## src/rtl/zeroriscy_copy_pkg.sv

```systemverilog
`default_nettype none
// ============================================================================
// Module      : zeroriscy_copy_pkg
// Description : Shared types and constants for the zero-riscy copy master.
// Revision    : 1.0 - initial release
// ============================================================================
package zeroriscy_copy_pkg;

  // Bytes per bus word; address counters step by this amount.
  localparam int WORD_BYTES = 4;

  // Every transfer is a full 32-bit word.
  localparam logic [3:0] BE_ALL = 4'hF;

  typedef enum logic [2:0] {
    IDLE    = 3'd0,
    RD_REQ  = 3'd1,
    RD_WAIT = 3'd2,
    WR_REQ  = 3'd3,
    WR_WAIT = 3'd4,
    DONE    = 3'd5
  } copy_state_e;

endpackage : zeroriscy_copy_pkg
`default_nettype wire

```

## src/rtl/zeroriscy_copy_master.sv

```systemverilog
`default_nettype none
// ============================================================================
// Module      : zeroriscy_copy_master
// Description : Single-outstanding DMA copy engine driving a zero-riscy style
//               req/gnt/rvalid memory port. Copies len words from src to dst,
//               one read then one write per word, ascending addresses.
//               Optional feature macro ZERORISCY_COPY_CSUM_EN adds a 32-bit
//               wrapping checksum output (csum) of all words read.
// Revision    : 1.0 - initial release
// ============================================================================
module zeroriscy_copy_master
  import zeroriscy_copy_pkg::*;
#(
  parameter int LEN_W  = 16,
  parameter int ADDR_W = 32
) (
  input  logic              clk,
  input  logic              rst_n,
  input  logic              start,
  input  logic [ADDR_W-1:0] src_addr,
  input  logic [ADDR_W-1:0] dst_addr,
  input  logic [LEN_W-1:0]  len,
  output logic              busy,
  output logic              done,
  output logic              err_flag,
  output logic [LEN_W-1:0]  words_done,
  output logic              m_req,
  output logic              m_we,
  output logic [3:0]        m_be,
  output logic [ADDR_W-1:0] m_addr,
  output logic [31:0]       m_wdata,
  input  logic [31:0]       m_rdata,
  input  logic              m_gnt,
  input  logic              m_rvalid,
  input  logic              m_err
`ifdef ZERORISCY_COPY_CSUM_EN
  ,
  output logic [31:0]       csum
`endif
);

  // Mask that forces the two byte-offset bits of an address to zero.
  localparam logic [ADDR_W-1:0] ALIGN_MASK = ~ADDR_W'(WORD_BYTES - 1);
  localparam logic [ADDR_W-1:0] ADDR_STEP  = ADDR_W'(WORD_BYTES);

  copy_state_e       state_q, state_d;
  logic [ADDR_W-1:0] src_q, src_d;
  logic [ADDR_W-1:0] dst_q, dst_d;
  logic [LEN_W-1:0]  len_q, len_d;
  logic [31:0]       data_q, data_d;
  logic [LEN_W-1:0]  words_q, words_d;
  logic              err_q, err_d;
  logic              busy_q, busy_d;
  logic              done_q, done_d;
  logic              req_q, req_d;
  logic              we_q, we_d;
  logic [ADDR_W-1:0] addr_q, addr_d;
  logic [31:0]       wdata_q, wdata_d;
`ifdef ZERORISCY_COPY_CSUM_EN
  logic [31:0]       csum_q, csum_d;
`endif

  // State, datapath and registered bus outputs; reset aborts any job at once.
  always_ff @(posedge clk or negedge rst_n) begin
    if (!rst_n) begin
      state_q <= IDLE;
      src_q   <= '0;
      dst_q   <= '0;
      len_q   <= '0;
      data_q  <= '0;
      words_q <= '0;
      err_q   <= 1'b0;
      busy_q  <= 1'b0;
      done_q  <= 1'b0;
      req_q   <= 1'b0;
      we_q    <= 1'b0;
      addr_q  <= '0;
      wdata_q <= '0;
`ifdef ZERORISCY_COPY_CSUM_EN
      csum_q  <= '0;
`endif
    end else begin
      state_q <= state_d;
      src_q   <= src_d;
      dst_q   <= dst_d;
      len_q   <= len_d;
      data_q  <= data_d;
      words_q <= words_d;
      err_q   <= err_d;
      busy_q  <= busy_d;
      done_q  <= done_d;
      req_q   <= req_d;
      we_q    <= we_d;
      addr_q  <= addr_d;
      wdata_q <= wdata_d;
`ifdef ZERORISCY_COPY_CSUM_EN
      csum_q  <= csum_d;
`endif
    end
  end

  // Next-state and datapath updates: command latch, read capture, advance.
  always_comb begin
    state_d = state_q;
    src_d   = src_q;
    dst_d   = dst_q;
    len_d   = len_q;
    data_d  = data_q;
    words_d = words_q;
    err_d   = err_q;
`ifdef ZERORISCY_COPY_CSUM_EN
    csum_d  = csum_q;
`endif
    case (state_q)
      IDLE: begin
        if (start) begin
          src_d   = src_addr & ALIGN_MASK;
          dst_d   = dst_addr & ALIGN_MASK;
          len_d   = len;
          words_d = '0;
          err_d   = 1'b0;
`ifdef ZERORISCY_COPY_CSUM_EN
          csum_d  = '0;
`endif
          state_d = (len == '0) ? DONE : RD_REQ;
        end
      end
      RD_REQ: begin
        if (m_gnt) state_d = RD_WAIT;
      end
      RD_WAIT: begin
        if (m_rvalid) begin
          data_d = m_rdata;
          if (m_err) begin
            err_d   = 1'b1;
            state_d = DONE;
          end else begin
`ifdef ZERORISCY_COPY_CSUM_EN
            csum_d  = csum_q + m_rdata;
`endif
            state_d = WR_REQ;
          end
        end
      end
      WR_REQ: begin
        if (m_gnt) state_d = WR_WAIT;
      end
      WR_WAIT: begin
        if (m_rvalid) begin
          // The write response retires the word even when it reports an error.
          words_d = words_q + LEN_W'(1);
          src_d   = src_q + ADDR_STEP;
          dst_d   = dst_q + ADDR_STEP;
          if (m_err) begin
            err_d   = 1'b1;
            state_d = DONE;
          end else if (words_d == len_q) begin
            state_d = DONE;
          end else begin
            state_d = RD_REQ;
          end
        end
      end
      DONE: begin
        state_d = IDLE;
      end
      default: begin
        state_d = IDLE;
      end
    endcase
  end

  // Output next-values derived from the upcoming state; request fields hold
  // stable across a stall because they only change on entry to a *_REQ state.
  always_comb begin
    busy_d  = (state_d != IDLE);
    done_d  = (state_d == DONE);
    req_d   = (state_d == RD_REQ) || (state_d == WR_REQ);
    we_d    = we_q;
    addr_d  = addr_q;
    wdata_d = wdata_q;
    if (state_d == RD_REQ) begin
      we_d   = 1'b0;
      addr_d = src_d;
    end else if (state_d == WR_REQ) begin
      we_d    = 1'b1;
      addr_d  = dst_d;
      wdata_d = data_d;
    end
  end

  assign busy       = busy_q;
  assign done       = done_q;
  assign err_flag   = err_q;
  assign words_done = words_q;
  assign m_req      = req_q;
  assign m_we       = we_q;
  assign m_be       = BE_ALL;
  assign m_addr     = addr_q;
  assign m_wdata    = wdata_q;
`ifdef ZERORISCY_COPY_CSUM_EN
  assign csum       = csum_q;
`endif

endmodule : zeroriscy_copy_master
`default_nettype wire
```

## config.mk

```make
export PLATFORM = asap7
export DESIGN_NAME = zeroriscy_copy_master
export DESIGN_NICKNAME = d
export VERILOG_FILES = /design/src/rtl/zeroriscy_copy_pkg.sv /design/src/rtl/zeroriscy_copy_master.sv
export SDC_FILE = /design/constraint.sdc
export NUM_CORES = 1
export LEC_CHECK = 0
export BUFFER_PORTS_ARGS = -buffer_cell BUFx3_ASAP7_75t_R
export CAP_MARGIN = 15
export CORE_ASPECT_RATIO = 1.5
export CORE_MARGIN = 1
export CORE_UTILIZATION = 46
export CORNER = TC
export DETAILED_ROUTE_END_ITERATION = 12
export GPL_TIMING_DRIVEN = 0
export PLACE_DENSITY = 0.71
export SYNTH_ARGS = -nofsm -noshare
export SYNTH_HDL_FRONTEND = slang
export SYNTH_SLANG_ARGS = --single-unit
```

## constraint.sdc

```tcl
# times in ps, capacitances in fF
create_clock -name clk -period 410 [get_ports clk]
set_input_delay 61.5 -clock clk [delete_from_list [all_inputs] [get_ports clk]]
set_output_delay 61.5 -clock clk [all_outputs]
set_load 2 [all_outputs]
```

# ---- After elaboration in Yosys (flattened, before gate mapping)
# Cells that the tools add are included.
# Widths: inputs -> output; s select.
dict set report classes {
  add_sub_neg 3
  multipliers 0
  n_div 0
  n_lt_le_gt_ge 0
  eq_ne 12
  shifts 0
  mux 29
  n_bitwise 1
  reduce_logical 12
}
# op count
set ops {}
lappend ops {{$mux 32} 8}
lappend ops {{$pmux 32 s2} 2}
lappend ops {{$add 32x3->32 const B} 2}
lappend ops {{$mux 16} 2}
lappend ops {{$pmux 16 s2} 1}
lappend ops {{$mux 3} 9}
lappend ops {{$add 16x1->16 const B} 1}
lappend ops {{$eq 16x16->1} 1}
lappend ops {{$logic_not 16->1} 1}
lappend ops {{$pmux 3 s5} 1}
lappend ops {{$eq 3x2->1 const B} 3}
lappend ops {{$eq 3x1->1 const B} 2}
lappend ops {{$eq 3x3->1 const B} 2}
lappend ops {{$reduce_bool 2->1} 3}
lappend ops {{$mux 1} 5}
lappend ops {{$ne 2x1->1 const B} 2}
lappend ops {{$ne 2x2->1 const B} 2}
lappend ops {{$reduce_and 2->1} 2}
lappend ops {{$reduce_and 4->1} 1}
lappend ops {{$logic_not 3->1} 1}
lappend ops {{$reduce_and 3->1} 1}
lappend ops {{$reduce_bool 3->1} 1}
lappend ops {{$pmux 1 s2} 1}
lappend ops {{$reduce_or 2->1} 1}
lappend ops {{other kinds (2)} 2}
dict set report totals {
  reg_bits 200
  latchBits 0
  mem_bits_rw 0
  mem_bits_ro 0
  wordCells 70
  n_memories 0
}

# ---- Logic depth before layout (Yosys ltp)
dict set report logic_depth {
  depth_word 9
  mapped_depth 12
  depth_no_buf 9
}

# ---- Worst setup path after synthesis
# No wires, ideal clock.
dict set report synth_path {
  kind {register -> register}
  from {reg words_q[5] (netlist: words_done[5])}
  to {reg addr_q[10] (netlist: m_addr[10])}
  setup_ps 28.4
  arrival_ps 417.8
  required_ps 381.6
  slack_ps -36.2
  path_stages_with_launch 12
  synth_period_minus_slack_ps 446.2
  cell_sequence {DFFASRHQNx1 BUFx2 OR4x1 OR2x2 OR4x1 OA211x2 OR4x1 OAI21x1 BUFx3 BUFx6f NOR3x1 OAI22x1}
}
dict set report synth_between {
  elab_chain_len 8
}
# element line_no
set synth_lines {}
lappend synth_lines {{from (decl)} zeroriscy_copy_master.sv:51} ;# logic [LEN_W-1:0] words_q, words_d;
lappend synth_lines {{from (signal assigned)} zeroriscy_copy_master.sv:88} ;# words_q <= words_d;
lappend synth_lines {{$add 16x1->16 *} zeroriscy_copy_master.sv:151} ;# words_d = words_q + LEN_W'(1);
lappend synth_lines {{$eq 16x16->1 *} zeroriscy_copy_master.sv:157} ;# end else if (words_d == len_q) begin
lappend synth_lines {{$mux 3 *} zeroriscy_copy_master.sv:157}
lappend synth_lines {{$mux 3 *} zeroriscy_copy_master.sv:154} ;# if (m_err) begin
lappend synth_lines {{$mux 3 *} zeroriscy_copy_master.sv:149} ;# if (m_rvalid) begin
lappend synth_lines {{$pmux 3 s5 *} zeroriscy_copy_master.sv:114} ;# case (state_q)
lappend synth_lines {{$eq 3x1->1 / $eq 3x2->1 (equally long branches)} {zeroriscy_copy_master.sv:182, zeroriscy_copy_master.sv:185}}
lappend synth_lines {{$mux 32 / $reduce_bool 2->1 (equally long branches)} --}
lappend synth_lines {{to (signal assigned)} zeroriscy_copy_master.sv:94} ;# addr_q <= addr_d;
lappend synth_lines {{to (decl)} zeroriscy_copy_master.sv:57} ;# logic [ADDR_W-1:0] addr_q, addr_d;
# Mark *: on every way between the ends. The rest lies on a longest branch, timed or not.
# A chain may end at the register's enable or synchronous reset.

# ---- Worst setup path after layout
dict set report layout_path {
  from {reg words_q[2] (netlist: words_done[2])}
  to {reg addr_q[27] (netlist: m_addr[27])}
}
# Same word-level chain as after synthesis.

==> results.yml <==
status:
  outcome: "finished with violations"
  violations: "negative setup slack"
logic_synthesis:
  synth_seq_area_share_pct: 45.66
  ys_warn_count: 1
  avgSynthCellArea_sq_um: 0.1398
  synthArstFlopShare_pct: 100.0
  synth_ff_type: "DFFASRHQNx1"
  ys_types: 39
  synth_area_sq_um: 166.1
  synth_seq_cells: 200
  syn_inst: 1188
timing:
  worst_slew_pin_slew_ps: 136.2
  rsz0062_at_grt: "yes"
  fin_crit_ps: 446.7
  period_share_pct: 108.9
  final.setup.worst_slack_ps: -36.69
  relSlewSlack_pct: 57.44
  max_clock_freq_ghz: 2.239
  report.final.slew_viol_count: 0
  skew_ps: 8.031
  setup_violations: 37
  finalHoldViolations: 0
route:
  viasPerCell: 7.246
  antenna_left: 0
  wl_per_cell_um: 2.439
  drt_iter0_drc: 284
  dr.pass1.iters: 6
  drt-total-wl_um: 4602
  drcViolationCount: 0
  vias: 13670
final_layout:
  syn_to_final_growth_pct: 31.06
  fin_util_pct: 61.40
  n_antenna_cell: 0
  nFillCells: 1894
  fin_nets: 1822
  layout-drive-gt1-share_pct: 36.92
clock_tree:
  cts_buffers: 17
  root_buffer: "BUFx8"
  clk_latency_ps: 83
  cts.clk_slew.worst_paths_ps: 18
  cts_tree: "done"
  cts.path.max_buffers: 2
  htreeDepth: 4
  clock_sinks: 200
critical_path:
  required_ps: 481
  critPathLaunchType: "flop"
  cp.arrival_ps: 517
  crit_type: "flop to flop"
  worst_setup_path_end_kind: "flop"
  crit_fanout: 8
global_routing:
  grt_pass1_wl_um: 6727
  busiest_layer: "M3"
  gr-usage-all-layers_pct: 12.24
  m4_usage_pct: 3.620
  grt_max_degree: 61
  gr-total-overflow: 0
  grt_pass1_vias: 12260
  grt_util_m3_pct: 26.68
  m2_usage_pct: 25.84
power:
  vdd_drop_max_uv: 7350
  power_leakage_uw: 0.1615
  powerDensity_mw_per_mm2: 17970
floorplan:
  coreArea_sq_um: 354.4
  core.rowCount: 85
  ios: 207
  die_x_um: 17.51
  fp.dieH_um: 25.27
  initial_core_util_pct: 46.85
  design.die.area_sq_um: 442.6
place:
  portBuffers: 197
  dp_slack_ps: -76.42
  hpwl_um: 3393
  gp_congestion: 0.5949
min_path:
  hp-class: "input pin to flop"
job:
  drv_cap: 0
## registers in the layout, indices dropped and copies added, names as in the netlist
register    cells
busy            1
data_q         32
done            1
dst_q          32
err_flag        1
len_q          16
m_addr         32
m_req           1
m_wdata        32
m_we            1
src_q          32
state_q         3
words_done     16
## metal layers
layer / vias up / wire (um)
M7: - / 0
M6: 0 / 0
M5: 0 / 166
M4: 157 / 613
M3: 1127 / 2408
M2: 7497 / 1413
M1: 4892 / -
## through the flow
step                      cell area (sq um)  TNS, ps  hold slack (ps)  std cells  total power (uW)
after floorplan                       175.3   -708.0            40.34       1391              2701
after global placement                197.4    -2278            56.77       1758              3151
after detailed placement              198.8    -2358            56.86       1761              3171
after CTS                             213.4   -916.1          0.05270       1852              3837
after global routing                  217.6    -1301          0.05024       1887              4028
final                                 217.6    -1120            3.716       1887              3910
## cell usage after synthesis, types with 5 or more instances
| cell | n | share of area [%] |
|---|---|---|
| OR2x2 | 19 | 1.0 |
| NOR3x1 | 16 | 1.5 |
| NAND2x1 | 54 | 2.8 |
| BUFx2 | 96 | 4.2 |
| XOR2x2 | 10 | 0.97 |
| AOI211x1 | 5 | 0.53 |
| OA21x2 | 76 | 4.7 |
| OR4x1 | 43 | 2.6 |
| XNOR2x2 | 15 | 1.4 |
| OR3x1 | 77 | 4.1 |
| OAI22x1 | 18 | 1.6 |
| INVx1 | 159 | 4.2 |
| AO22x1 | 6 | 0.47 |
| OAI21x1 | 29 | 2.0 |
| AND3x1 | 16 | 0.84 |
| DFFASRHQNx1 | 200 | 46 |
| BUFx3 | 7 | 0.37 |
| AO221x1 | 17 | 1.5 |
| OR5x1 | 19 | 1.3 |
| AND4x1 | 6 | 0.37 |
| AO32x1 | 28 | 2.0 |
| AO21x1 | 131 | 6.9 |
| AND2x2 | 44 | 2.3 |
| OA211x2 | 13 | 0.91 |
| AOI21x1 | 6 | 0.42 |
| NOR2x1 | 57 | 3.0 |
## cell usage in the layout (no fill, tap or decap), drive strengths merged
cell type    n
OAI22       18
OA22         1
OA21        76
CKINVDC      8
OR4         43
AND2        44
NAND2       54
AND5         2
AND3        16
AOI211       5
OR5         19
AO211        1
AOI22        2
OR2         19
AOI21        6
AO221       17
TIEHI      204
AO32        28
AND4         6
AO21       131
NOR2        58
XOR2        10
OA211       13
AO22         6
OAI21       29
XNOR2       15
OR3         77
INV        167
AO222        1
DFFASRHQN  200
AO31         4
BUF        415
OA221        1
OA31         4
NAND3        1
NOR3        16
## power by group
group	internal, uW	switching [uW]
clock network	308	282
registers	955	193
logic	1060	1110
total	2330	1580
## logic make-up (layout without fill, tap and decap cells)
family / count (synthesis) / in the layout / share of synthesized area [%]
xor+xnor: 25 / 25 / 2.415
flops: 200 / 200 / 45.66
simple gates: 355 / 355 / 20.28
other cells: 1 / 204 / 0.02634
buf+inv: 264 / 590 / 8.895
compound gates: 343 / 343 / 22.72
## cell type report
class | count | area (sq um) | area share (%)
clock inverters | 15 | 3.587 | 1.648
well taps | 170 | 4.957 | 2.278
clock buffers | 17 | 5.307 | 2.439
inverters | 160 | 7.028 | 3.229
tie cells | 204 | 8.923 | 4.100
repair buffers | 297 | 26.90 | 12.36
flip-flops and latches | 200 | 75.82 | 34.84
multi-input cells | 723 | 76.78 | 35.28
plain buffers | 101 | 8.340 | 3.832
## critical path, stage by stage (launching register included)
cell and delay [ps]:
DFFASRHQNx1 72, OR4x1 46, BUFx6f 23, OR3x1 38
OR4x1 40, AO221x1 36, OR3x1 31, OAI21x1 20
BUFx6f 27, NOR2x2 29, BUFx6f 31, OA221x2 35
## path summary, 6_finish.rpt
kind / endpoint / from / slack (ps) / cells past startpoint
hold / removal: data_q[0] / m_rdata[0] / 4 / 2
setup / recovery: m_addr[27] / words_done[2] / -37 / 11
max in group asynchronous: m_addr[6] / rst_n / 219 / 6
min in group asynchronous: data_q[3] / rst_n / 7 / 3
setup reg to reg: m_addr[27] / words_done[2] / -37 / 11
hold reg to reg: m_addr[14] / m_addr[14] / 55 / 1
## what timing repair did
| action | CTS | global route |
|---|---|---|
| hold buffers | 33 | 16 |
| endpoints found under the hold margin | 72 | 16 |
| gates resized for setup | 24 | 21 |
| pin swaps | 12 | 41 |
| gates cloned | 3 | 3 |
| endpoints found under the setup margin | 39 | 37 |
| setup buffers | 24 | 18 |
Note: power is estimated with default switching activity, not from simulation.
